<file path="config.mk">
export PLATFORM = asap7
export DESIGN_NAME = mem_line_arbiter_flat
export DESIGN_NICKNAME = d
export VERILOG_FILES = /design/src/rtl/mem_line_arbiter_if.sv /design/src/rtl/mem_line_arbiter.sv /design/src/flat_wrapper.sv
export SDC_FILE = /design/constraint.sdc
export NUM_CORES = 1
export LEC_CHECK = 0
export ABC_CLOCK_PERIOD_IN_PS = 900
export BUFFER_PORTS_ARGS = -buffer_cell BUFx2_ASAP7_75t_R
export CORE_UTILIZATION = 45
export CORNER = WC
export DETAILED_ROUTE_END_ITERATION = 10
export PLACE_DENSITY = 0.68
export SYNTH_ARGS = -nofsm -noshare
export SYNTH_HDL_FRONTEND = slang
export SYNTH_SLANG_ARGS = --single-unit
</file>
<file path="constraint.sdc">
# times in ps, capacitances in fF
create_clock -name clk -period 900 [get_ports clk]
set_input_delay 90 -clock clk [delete_from_list [all_inputs] [get_ports clk]]
set_output_delay 90 -clock clk [all_outputs]
set_load 1 [all_outputs]
</file>
<file path="src/rtl/mem_line_arbiter_if.sv">
// Cache/memory line bus shared by the i-cache, d-cache and main memory around mem_line_arbiter.
// slave = arbiter view; master = environment (caches + memory) view.
interface mem_line_arbiter_if #(
    parameter int WORD_SIZE = 16
);
    logic                     i_readM;
    logic [15:0]              i_addr;
    logic [4*WORD_SIZE-1:0]   i_rdata;
    logic                     i_ready;

    logic                     d_readM;
    logic                     d_writeM;
    logic [15:0]              d_addr;
    logic [4*WORD_SIZE-1:0]   d_wdata;
    logic [4*WORD_SIZE-1:0]   d_rdata;
    logic                     d_ready;

    logic                     mem_readM;
    logic                     mem_writeM;
    logic [15:0]              mem_addr;
    logic [4*WORD_SIZE-1:0]   mem_wdata;
    logic [4*WORD_SIZE-1:0]   mem_rdata;

    modport slave (
        input  i_readM, i_addr, d_readM, d_writeM, d_addr, d_wdata, mem_rdata,
        output i_rdata, i_ready, d_rdata, d_ready,
               mem_readM, mem_writeM, mem_addr, mem_wdata
    );

    modport master (
        output i_readM, i_addr, d_readM, d_writeM, d_addr, d_wdata, mem_rdata,
        input  i_rdata, i_ready, d_rdata, d_ready,
               mem_readM, mem_writeM, mem_addr, mem_wdata
    );
endinterface

</file>
<file path="src/rtl/mem_line_arbiter.sv">
// Arbitrates i-/d-cache line reads and d-cache write-backs onto one fixed-latency memory port (ARB_ROUND_ROBIN_EN: fair arbitration).
// Ready pulses LATENCY+1 cycles after the grant edge; losers simply hold their level request until served.
module mem_line_arbiter #(
    parameter int WORD_SIZE = 16,
    parameter int LATENCY   = 4
) (
    input  logic                clk,
    input  logic                reset_n,
    mem_line_arbiter_if.slave   bus
);
    localparam int CW = (LATENCY > 1) ? $clog2(LATENCY) : 1;
    localparam logic [CW-1:0] LAST = CW'(LATENCY - 1);

    typedef enum logic [1:0] {IDLE, BUSY, DONE} state_t;

    state_t          state, state_nxt;
    logic [CW-1:0]   count;
    logic            owner_d;
    logic            grant_d, grant_i;
    logic            d_req, prefer_d;

    assign d_req = bus.d_readM | bus.d_writeM;

`ifdef ARB_ROUND_ROBIN_EN
    logic last_owner;  // 1 = d-cache was served last
    assign prefer_d = ~last_owner;

    always_ff @(posedge clk) begin
        if (!reset_n)
            last_owner <= 1'b0;
        else if (grant_d || grant_i)
            last_owner <= grant_d;
    end
`else
    assign prefer_d = 1'b1;
`endif

    always_ff @(posedge clk) begin
        if (!reset_n)
            state <= IDLE;
        else
            state <= state_nxt;
    end

    always_comb begin
        state_nxt = state;
        grant_d   = 1'b0;
        grant_i   = 1'b0;
        case (state)
            IDLE: begin
                if (d_req && (!bus.i_readM || prefer_d))
                    grant_d = 1'b1;
                else if (bus.i_readM)
                    grant_i = 1'b1;
                if (d_req || bus.i_readM)
                    state_nxt = BUSY;
            end
            BUSY: begin
                if (count == LAST)
                    state_nxt = DONE;
            end
            DONE:    state_nxt = IDLE;
            default: state_nxt = IDLE;
        endcase
    end

    always_ff @(posedge clk) begin
        if (!reset_n) begin
            count          <= '0;
            owner_d        <= 1'b0;
            bus.mem_readM  <= 1'b0;
            bus.mem_writeM <= 1'b0;
            bus.mem_addr   <= '0;
            bus.mem_wdata  <= '0;
            bus.i_rdata    <= '0;
            bus.d_rdata    <= '0;
            bus.i_ready    <= 1'b0;
            bus.d_ready    <= 1'b0;
        end else begin
            bus.i_ready <= 1'b0;
            bus.d_ready <= 1'b0;
            case (state)
                IDLE: begin
                    if (grant_d || grant_i) begin
                        count   <= '0;
                        owner_d <= grant_d;
                        if (grant_d) begin
                            bus.mem_addr <= bus.d_addr;
                            // A write-back beats a simultaneous d read; the read stays pending.
                            if (bus.d_writeM) begin
                                bus.mem_writeM <= 1'b1;
                                bus.mem_wdata  <= bus.d_wdata;
                            end else begin
                                bus.mem_readM  <= 1'b1;
                            end
                        end else begin
                            bus.mem_addr  <= bus.i_addr;
                            bus.mem_readM <= 1'b1;
                        end
                    end
                end
                BUSY: begin
                    count <= count + 1'b1;
                    if (count == LAST) begin
                        bus.mem_readM  <= 1'b0;
                        bus.mem_writeM <= 1'b0;
                        if (owner_d) begin
                            bus.d_ready <= 1'b1;
                            if (bus.mem_readM)
                                bus.d_rdata <= bus.mem_rdata;
                        end else begin
                            bus.i_ready <= 1'b1;
                            bus.i_rdata <= bus.mem_rdata;
                        end
                    end
                end
                default: ;
            endcase
        end
    end
endmodule
</file>
<file path="src/flat_wrapper.sv">
// flat-port wrapper written by rule: the top's interface ports become plain ports
module mem_line_arbiter_flat 
#(
    parameter int WORD_SIZE = 16,
    parameter int LATENCY   = 4
)
  (clk, reset_n, bus_i_readM, bus_i_addr, bus_d_readM, bus_d_writeM, bus_d_addr, bus_d_wdata, bus_mem_rdata, bus_i_rdata, bus_i_ready, bus_d_rdata, bus_d_ready, bus_mem_readM, bus_mem_writeM, bus_mem_addr, bus_mem_wdata);
  mem_line_arbiter_if #(.WORD_SIZE(WORD_SIZE)) bus_i ();
  input  logic clk;
  input  logic reset_n;
  input wire logic [$bits(bus_i.i_readM)-1:0] bus_i_readM;
  input wire logic [$bits(bus_i.i_addr)-1:0] bus_i_addr;
  input wire logic [$bits(bus_i.d_readM)-1:0] bus_d_readM;
  input wire logic [$bits(bus_i.d_writeM)-1:0] bus_d_writeM;
  input wire logic [$bits(bus_i.d_addr)-1:0] bus_d_addr;
  input wire logic [$bits(bus_i.d_wdata)-1:0] bus_d_wdata;
  input wire logic [$bits(bus_i.mem_rdata)-1:0] bus_mem_rdata;
  output wire logic [$bits(bus_i.i_rdata)-1:0] bus_i_rdata;
  output wire logic [$bits(bus_i.i_ready)-1:0] bus_i_ready;
  output wire logic [$bits(bus_i.d_rdata)-1:0] bus_d_rdata;
  output wire logic [$bits(bus_i.d_ready)-1:0] bus_d_ready;
  output wire logic [$bits(bus_i.mem_readM)-1:0] bus_mem_readM;
  output wire logic [$bits(bus_i.mem_writeM)-1:0] bus_mem_writeM;
  output wire logic [$bits(bus_i.mem_addr)-1:0] bus_mem_addr;
  output wire logic [$bits(bus_i.mem_wdata)-1:0] bus_mem_wdata;
  assign bus_i.i_readM = bus_i_readM;
  assign bus_i.i_addr = bus_i_addr;
  assign bus_i.d_readM = bus_d_readM;
  assign bus_i.d_writeM = bus_d_writeM;
  assign bus_i.d_addr = bus_d_addr;
  assign bus_i.d_wdata = bus_d_wdata;
  assign bus_i.mem_rdata = bus_mem_rdata;
  assign bus_i_rdata = bus_i.i_rdata;
  assign bus_i_ready = bus_i.i_ready;
  assign bus_d_rdata = bus_i.d_rdata;
  assign bus_d_ready = bus_i.d_ready;
  assign bus_mem_readM = bus_i.mem_readM;
  assign bus_mem_writeM = bus_i.mem_writeM;
  assign bus_mem_addr = bus_i.mem_addr;
  assign bus_mem_wdata = bus_i.mem_wdata;
  mem_line_arbiter #(.WORD_SIZE(WORD_SIZE), .LATENCY(LATENCY)) u_core (.clk(clk), .reset_n(reset_n), .bus(bus_i));
endmodule
</file>
==> summary.txt, run 1 <==
Yosys reg bits: 217
Die area: 429 sq um
Slew Limit Fails: 0
Core area: 342 sq um
Clock Tree Buf Depth: 3
P_leak: 2200 nW
Average size of a mapped cell: 0.128 sq um
Grt total ovfl: 0
Setup CP Type: reg -> reg
Layout cell share with drive strength beyond 1: 53.4%
Initial Utilization: 46.0%
# setup viols final: 0
Worst endpoint data arrival time: 731 ps
Num CTS Buffers: 28
DRT antenna net count: 0
Final Wtd Congestion: 0.568
Root Driver: BUFx4
DR pass1 iterations: 4
Final hold vios: 0
Clk_skew: 11.2 ps
Fill cells: 1766
Skew-Pair Late Insertion Delay: 145 ps
TritonCTS clock tree: built
Worst-path cell chain: NOR2x1, AND4x1, BUFx5, OA211x2
Area Overhead vs Synth: 5.85%
Final #Nets: 1511
Main synth FF type: DFFHQNx1
Die Span Y: 20.7 um
Ys async rst share: 0%
Final non-filler cell total: 1503
Outcome: complete, no violations
Hold_ws: 12.6 ps
ANT cells: 0
Synth cell count leaders: INVx1 (219), DFFHQNx1 (217), OA211x2 (194), BUFx2 (163), OR5x1 (126)
Vias/cell: 7.46
Largest net degree at the start of global routing: 133
Post-DP Area: 158 sq um
Pwr Density: 2960 mW/mm^2
Tot GR Track Use: 9.45%
Max incr delay on CP: 183 ps
RSZ-0062 raised after global routing: false
Setup tns final: 0 ps
Crit start category: flop
Count leader, synth: INVx1
Top delay family on crit path: simple AND/OR/NAND/NOR gates
H-tree depth: 1
Setup Buffers After CTS: 0
Vias: 11200
CP required: 1018 ps
Final setup margin: 287 ps
DRT iter0 DRCs: 332
Clock transition at the registers of the reported paths: 23 ps
Vias in the first global route: 10100
Max VDD drop: 0.979 mV
Worst path bufs/invs: 1
CTS sink count: 217
YS warnings: 1
First-pass GRT wire length: 5.36 mm
Worst slack at placement: 296 ps
Synth area leader: DFFHQNx1
Remaining routing DRC violations: 0
Dominant cells by area after synthesis: DFFHQNx1 (40%), OA211x2 (14%), OR5x1 (9.3%)
Final Cycle Share: 68.2%
Total power: 493 uW
I/O pins: 377
Period minus WS final: 613 ps
Max Cap Viol: 0
I/O Buffers: 376
Measured slew at the worst slew-check pin: 287 ps
DP HPWL: 2.39 mm
Slew HR: 10.2%
Row cnt: 68
Post-route cell area: 167 sq um
Wirelength per Cell: 2.37 um
Die X-Extent: 20.7 um
CP max-delay cell: DFFHQNx3
Hold WC Path Type: in -> reg
Share of the synthesized area in the top cell type: 40.2%
Fmax: 1630 MHz
Net Count, Synth: 1394
Post-synth cell types: 28
Gate Count Post-Synth: 1229
Dpl cells: 1439
Total Wirelength: 3.56 mm
Seq/Total Area, Yosys: 40.2%
Final Util: 48.7%
Cell Area, Synth: 157 sq um
Worst Setup End Kind: flop
Critical path peak fanout: 42
[path summary, 6_finish.rpt]
kind                            slack [ps]                    from  cells after the start                      to
worst max-delay path                   287         u_core.state[0]                      4  u_core.bus.i_rdata[18]
worst min-delay path                    13           bus_d_addr[5]                      3  u_core.bus.mem_addr[5]
worst max register to register         287         u_core.state[0]                      4  u_core.bus.i_rdata[18]
worst min register to register         114  u_core.bus.i_rdata[20]                      2  u_core.bus.i_rdata[20]
[layout by cell type (no fill, tap or decap)]
cell type and instances:
AND3x1 5, OR5x1 126, OR5x2 2, AND5x2 1, BUFx3 3, OA21x2 4
OA31x2 3, OR2x6 1, NAND2x1 2, AND4x1 17, BUFx24 1, OA211x2 194
OR4x1 16, OR3x1 17, BUFx5 3, INVx1 218, BUFx4f 7, NAND3x2 1
OR2x2 66, AND2x2 5, AO32x1 1, DFFHQNx3 1, INVx2 1, DFFHQNx1 216
NOR3x1 1, BUFx8 26, AO21x1 16, INVx11 1, BUFx10 2, BUFx4 3
BUFx2 405, NOR2x1 2
[metal layers]
metal,global-route usage [%],routed length [um],vias up
M6,0,0,0
M4,5.86,534,226
M1,-,-,4301
M2,21.1,1320,5769
M3,16.6,1490,909
M5,3.22,209,0
M7,0,0,-
[power breakdown]
group | switching, mW | internal [mW]
Sequential | 0.00354 | 0.236
Clock | 0.0802 | 0.110
Combinational | 0.0305 | 0.0308
[cell families (layout without fill, tap and decap cells)]
logic type      count (synthesis)  count (layout)  synth area share, %
flops                         217             217                 40.2
simple gates                  262             262                 17.6
compound gates                218             218                 16.0
buf+inv                       532             670                 26.2
[worst min-delay path, cell delays in order]
cell    delay, ps
BUFx2          24
OR3x1          40
AND4x1         27
[final cells by class]
cell class / instances / area (sq um) / share of cell area (%)
sequential: 217 / 63.3 / 38.0
multi-input combinational: 480 / 52.9 / 31.8
timing repair buffer: 399 / 29.6 / 17.8
inverter: 220 / 9.78 / 5.87
clock buffer: 51 / 7.03 / 4.22
tap: 136 / 3.97 / 2.38
[state kept, by name (all words and copies together), names as in the netlist]
| name | cells |
|---|---|
| u_core.bus.mem_addr | 16 |
| u_core.owner_d | 1 |
| u_core.bus.i_ready | 1 |
| u_core.bus.mem_writeM | 1 |
| u_core.bus.d_ready | 1 |
| u_core.bus.d_rdata | 64 |
| u_core.count | 2 |
| u_core.state | 2 |
| u_core.bus.i_rdata | 64 |
| u_core.bus.mem_wdata | 64 |
| u_core.bus.mem_readM | 1 |
[what timing repair did]
item,4_1_cts,5_1_grt
setup endpoints to repair,0,0
hold buffers,0,12
hold endpoints to repair,0,12
resized for setup,0,0
Note: power is estimated with default switching activity, not from simulation.
==> inputs of run 2 (changes only) <==
Settings changed: ABC_CLOCK_PERIOD_IN_PS 900 to 630.
Clock period 900 ps to 630 ps, I/O delays scaled along.
==> run 2 against run 1 <==
Against the previous run:
- combinational power rose by 67%
- clock-buffer cell count down 5
- critical path depth did not move
- flip-flop and latch count is the same
- clock power is 32% higher
- critical path type unchanged
- largest power group unchanged
- highest routed layer is now M6
==> summary.txt, run 2 (synthesis gave the netlist of run 1 again) <==
Vias/cell: 7.22 (was 7.46)
Slew HR: 10.1% (was 10.2%)
Row cnt: 68 (unchanged)
Final hold vios: 0 (unchanged)
DRT antenna net count: 0 (unchanged)
Total Wirelength: 3.73 mm (was 3.56 mm)
DRT iter0 DRCs: 389 (was 332)
Largest net degree at the start of global routing: 133 (unchanged)
CP required: 763 ps (was 1018 ps)
Root Driver: BUFx4 (unchanged)
Dpl cells: 1441 (was 1439)
First-pass GRT wire length: 5.72 mm (was 5.36 mm)
Die X-Extent: 20.7 um (unchanged)
Hold-critical path depth: 3 (unchanged)
H-tree depth: 1 (unchanged)
Hold WC Path Type: in -> reg (unchanged)
Final Util: 51.7% (was 48.7%)
Fill cells: 1646 (was 1766)
Initial Utilization: 46.0% (unchanged)
Final non-filler cell total: 1648 (was 1503)
P_leak: 2350 nW (was 2200 nW)
Outcome: complete, no violations (unchanged)
Vias: 11900 (was 11200)
Num CTS Buffers: 27 (was 28)
Remaining routing DRC violations: 0 (unchanged)
Layout cell share with drive strength beyond 1: 57.9% (was 53.4%)
Setup CP Type: reg -> reg (unchanged)
Hold_ws: 8.03 ps (was 12.6 ps)
I/O Buffers: 376 (unchanged)
Final #Nets: 1660 (was 1511)
DP HPWL: 2.37 mm (was 2.39 mm)
Tot GR Track Use: 10.0% (was 9.45%)
Top Registers: u_core.bus.d_rdata (64), u_core.bus.i_rdata (64), u_core.bus.mem_wdata (64) (unchanged)
Die area: 429 sq um (unchanged)
Max VDD drop: 1.22 mV (was 0.979 mV)
Max incr delay on CP: 170 ps (was 183 ps)
Final Cycle Share: 83.5% (was 68.2%)
Skew-Pair Late Insertion Delay: 141 ps (was 145 ps)
CTS sink count: 217 (unchanged)
RSZ-0062 raised after global routing: false (unchanged)
Critical path peak fanout: 98 (was 42)
Worst-path cell chain: INVx11, BUFx24, OR5x2, OA211x2 (was NOR2x1, AND4x1, BUFx5, OA211x2)
Core area: 342 sq um (unchanged)
DR pass1 iterations: 4 (unchanged)
Die Span Y: 20.7 um (unchanged)
Clock Tree Buf Depth: 3 (unchanged)
Wirelength per Cell: 2.27 um (was 2.37 um)
Final Wtd Congestion: 0.556 (was 0.568)
FF-to-FF path depth: 4 (unchanged)
Measured slew at the worst slew-check pin: 288 ps (was 287 ps)
# resized after CTS: 0 (unchanged)
ANT cells: 0 (unchanged)
Worst Setup End Kind: flop (unchanged)
Commonest non-fill, non-tap cell in the layout: BUFx2 (unchanged)
Area Overhead vs Synth: 12.4% (was 5.85%)
# setup viols final: 0 (unchanged)
Crit start category: flop (unchanged)
I/O pins: 377 (unchanged)
Commonest cells after routing, fill and taps aside: BUFx2 (552), INVx1 (218), DFFHQNx1 (216), OA211x2 (194), OR5x1 (126) (was BUFx2 (405), INVx1 (218), DFFHQNx1 (216), OA211x2 (194), OR5x1 (126))
Setup tns final: 0 ps (unchanged)
Worst endpoint data arrival time: 660 ps (was 731 ps)
Multi-input logic area: 52.9 sq um (unchanged)
Clk_skew: 9.07 ps (was 11.2 ps)
Max Cap Viol: 0 (unchanged)
Period minus WS final: 526 ps (was 613 ps)
Vias in the first global route: 10900 (was 10100)
TritonCTS clock tree: built (unchanged)
Slew Limit Fails: 0 (unchanged)
Fmax: 1900 MHz (was 1630 MHz)
Pwr Density: 3940 mW/mm^2 (was 2960 mW/mm^2)
CP max-delay cell: DFFHQNx1 (was DFFHQNx3)
Clock transition at the registers of the reported paths: 24 ps (was 23 ps)
Grt total ovfl: 0 (unchanged)
FF+latch area: 63.3 sq um (unchanged)
-- run 2: cell types whose count changed in the layout (fill, tap and decap cells not counted), sizes merged --
cell / delta
BUF: +145
-- run 2: cell type report --
cell class	instances	share of cell area, %
Tap cell	136	2.24
Timing Repair Buffer	549	23.0
Inverter	220	5.53
Sequential cell	217	35.8
Clock buffer	46	3.50
Multi-Input combinational cell	480	29.9
-- run 2: worst max-delay path, delay by kind of cell, from the launching register on --
family	cells	cell delay, ps
compound gates	1	58
buf+inv	2	124
flops	1	170
simple gates	1	103
-- run 2: metrics by stage --
stage,total power [mW],worst slack (ps),instance area (sq um)
finish,0.696,104,177
global route,0.717,100,177
CTS,0.698,150,176
detailed placement,0.442,151,159
global placement,0.442,156,159
floorplan,0.422,264,157
-- run 2: where the power goes --
| part | internal, mW | total [mW] | switching (mW) |
|---|---|---|---|
| sequential | 0.337 | 0.342 | 0.00390 |
| combinational | 0.0543 | 0.105 | 0.0491 |
| clock | 0.138 | 0.250 | 0.111 |
| total | 0.530 | 0.696 | 0.164 |
-- run 2: per-layer routing --
metal	GRT usage [%]	vias up	share of wire, %	routed length [um]
M1	-	4595	-	-
M2	23.0	6140	38	1420
M3	17.8	939	42	1550
M4	5.46	224	14	530
M5	3.36	4	5.9	221
M6	0	0	0.080	3
M7	0	-	0	0
-- run 2: what timing repair did --
action	CTS	global route
endpoints found under the hold margin	176	16
setup buffers	0	0
hold buffers	151	9
-- run 2: worst paths after layout --
| check | from | end | slack (ps) |
|---|---|---|---|
| worst min register to register | u_core.bus.i_rdata[33] | u_core.bus.i_rdata[33] | 114 |
| worst max-delay path | u_core.state[1] | u_core.bus.i_rdata[63] | 104 |
| worst max register to register | u_core.state[1] | u_core.bus.i_rdata[63] | 104 |
| worst min-delay path | bus_mem_rdata[52] | u_core.bus.d_rdata[52] | 8 |
==> inputs of run 3 (changes only) <==
Settings changed: ABC_CLOCK_PERIOD_IN_PS 630 to 480, PLACE_DENSITY 0.68 to 0.71.
Clock period 630 ps to 480 ps, I/O delays scaled along.
==> run 3 against run 2 <==
Against the previous run:
- the run now ends with max-slew violations unresolved
- sequential power increased by 31%
- die area unchanged
- clock skew increased by 1.8 ps
- wire length increased by 6.2%
- largest cell class unchanged
==> summary.txt, run 3 (synthesis gave the netlist of run 1 again) <==
Net Sw Power: 227 uW (was 164 uW)
Die area: 429 sq um (unchanged)
Commonest non-fill, non-tap cell in the layout: BUFx2 (unchanged)
Post-DP Area: 160 sq um (was 159 sq um)
Final Wtd Congestion: 0.585 (was 0.556)
Fmax: 2080 MHz (was 1900 MHz)
Worst slack at placement: 72.2 ps (was 151 ps)
Grt total ovfl: 0 (unchanged)
CP max-delay cell: OR5x2 (was DFFHQNx1)
Vias: 12800 (was 11900)
Wirelength per Cell: 2.26 um (was 2.27 um)
Core area: 342 sq um (unchanged)
Worst endpoint data arrival time: 613 ps (was 660 ps)
Row cnt: 68 (unchanged)
Max Cap Viol: 0 (unchanged)
Register share of total power: 45.9% (was 49.1%)
I/O Buffers: 376 (unchanged)
Root Driver: BUFx4 (unchanged)
# resized after CTS: 0 (unchanged)
ANT cells: 0 (unchanged)
TritonCTS clock tree: built (unchanged)
Final setup margin: 0.283 ps (was 104 ps)
Fill cells: 1547 (was 1646)
Period minus WS final: 480 ps (was 526 ps)
Top Registers: u_core.bus.d_rdata (64), u_core.bus.i_rdata (64), u_core.bus.mem_wdata (64) (unchanged)
Total power: 977 uW (was 696 uW)
DRT antenna net count: 0 (unchanged)
CTS sink count: 217 (unchanged)
Commonest cells after routing, fill and taps aside: BUFx2 (643), INVx1 (218), DFFHQNx1 (216), OA211x2 (194), OR5x1 (126) (was BUFx2 (552), INVx1 (218), DFFHQNx1 (216), OA211x2 (194), OR5x1 (126))
Setup Buffers After CTS: 0 (unchanged)
P_leak: 2480 nW (was 2350 nW)
Worst-path cell chain: BUFx2, INVx11, OR5x2, OA211x2 (was INVx11, BUFx24, OR5x2, OA211x2)
Slew HR: -0.962% (was 10.1%)
Multi-input logic area: 52.9 sq um (unchanged)
Tot GR Track Use: 10.2% (was 10.0%)
Worst path bufs/invs: 2 (unchanged)
Setup CP Type: reg -> reg (unchanged)
Max VDD drop: 1.99 mV (was 1.22 mV)
DR pass1 iterations: 4 (unchanged)
Post-CTS Hold Fix Bufs: 193 (was 151)
H-tree depth: 1 (unchanged)
Final Cycle Share: 99.9% (was 83.5%)
Critical path peak fanout: 132 (was 98)
Sw frac: 23.2% (was 23.6%)
Clock Tree Buf Depth: 3 (unchanged)
I/O pins: 377 (unchanged)
Vias in the first global route: 11200 (was 10900)
Pwr Density: 5250 mW/mm^2 (was 3940 mW/mm^2)
Clock transition at the registers of the reported paths: 25 ps (was 24 ps)
Logic pwr share: 15.5% (was 15.1%)
Final #Nets: 1766 (was 1660)
Measured slew at the worst slew-check pin: 323 ps (was 288 ps)
Crit start category: flop (unchanged)
Routed length on M4: 557 um (was 530 um)
Clk_skew: 10.8 ps (was 9.07 ps)
First-pass GRT wire length: 5.82 mm (was 5.72 mm)
Remaining routing DRC violations: 0 (unchanged)
# setup viols final: 0 (unchanged)
Vias/cell: 7.28 (was 7.22)
Largest net degree at the start of global routing: 133 (unchanged)
DP HPWL: 2.45 mm (was 2.37 mm)
DR WL M3: 1.78 mm (was 1.55 mm)
Layout cell share with drive strength beyond 1: 60.7% (was 57.9%)
Max incr delay on CP: 118 ps (was 170 ps)
Outcome: complete, but fails checks (was complete, no violations)
RSZ-0062 raised after global routing: false (unchanged)
Total Wirelength: 3.96 mm (was 3.73 mm)
Hold WC Path Type: in -> reg (unchanged)
Clock power share: 38.5% (was 35.8%)
Post-route cell area: 186 sq um (was 177 sq um)
Initial Utilization: 46.0% (unchanged)
Area Overhead vs Synth: 18.2% (was 12.4%)
Slew Limit Fails: 16 (was 0)
Wire length on M2: 1.41 mm (was 1.42 mm)
CP required: 614 ps (was 763 ps)
Hold_ws: 9.32 ps (was 8.03 ps)
Top delay family on crit path: buffers and inverters (was flip-flops)
Die X-Extent: 20.7 um (unchanged)
Pint: 747 uW (was 530 uW)
DRT iter0 DRCs: 410 (was 389)
Die Span Y: 20.7 um (unchanged)
Num CTS Buffers: 27 (unchanged)
FF+latch area: 63.3 sq um (unchanged)
Skew-Pair Late Insertion Delay: 142 ps (was 141 ps)
Failing checks: max-slew violations
Final hold vios: 0 (unchanged)
Worst Setup End Kind: flop (unchanged)
Setup tns final: 0 ps (unchanged)
[run 3: cell count changes in the layout (fill, tap and decap cells not counted), sizes merged]
| cell | previous run | this run |
|---|---|---|
| INV | 220 | 221 |
| BUF | 595 | 703 |
[run 3: power groups by stage]
stage / Clock [mW] / Sequential [mW] / Combinational [mW]
2_1_floorplan: 0 / 0.461 / 0.0924
3_3_place_gp: 0 / 0.462 / 0.119
3_5_place_dp: 0 / 0.462 / 0.120
4_1_cts: 0.380 / 0.449 / 0.142
5_1_grt: 0.394 / 0.449 / 0.158
6_report: 0.376 / 0.449 / 0.151
[run 3: through the flow]
| step | cells | util, % |
|---|---|---|
| floorplan | 1229 | - |
| global placement | 1454 | 46.8 |
| detailed placement | 1454 | 46.8 |
| CTS | 1696 | 53.1 |
| global route | 1757 | 54.4 |
| finish | 1757 | 54.4 |
[run 3: final timing paths]
| kind | startpoint | endpoint | slack [ps] | cells past startpoint |
|---|---|---|---|---|
| hold reg to reg | u_core.bus.i_rdata[19] | u_core.bus.i_rdata[19] | 114 | 2 |
| hold / removal | bus_d_wdata[18] | u_core.bus.mem_wdata[18] | 9 | 4 |
| setup reg to reg | u_core.state[1] | u_core.bus.i_rdata[63] | 0.3 | 4 |
| setup / recovery | u_core.state[1] | u_core.bus.i_rdata[63] | 0.3 | 4 |
[run 3: tightest hold or removal path: cells and delay by family]
kind	cells	cell delay (ps)
buffers and inverters	2	43
AO/OA/AOI/OAI	1	32
AND/OR/NAND/NOR	1	24
[run 3: cell type report]
class	count	share of cell area (%)
Multi-Input combinational cell	480	28.4
Clock buffer	48	3.95
Timing Repair Buffer	655	26.2
Clock inverter	1	0.0392
Tap cell	136	2.13
Sequential cell	217	34.0
Inverter	220	5.26
[run 3: metal layers]
layer / share of wire, % / track usage (%) / vias up
M7: 0 / 0 / -
M6: 0 / 0 / 0
M5: 5.3 / 3.09 / 0
M4: 14 / 5.30 / 230
M3: 45 / 18.9 / 1061
M2: 36 / 23.0 / 6697
M1: - / - / 4811
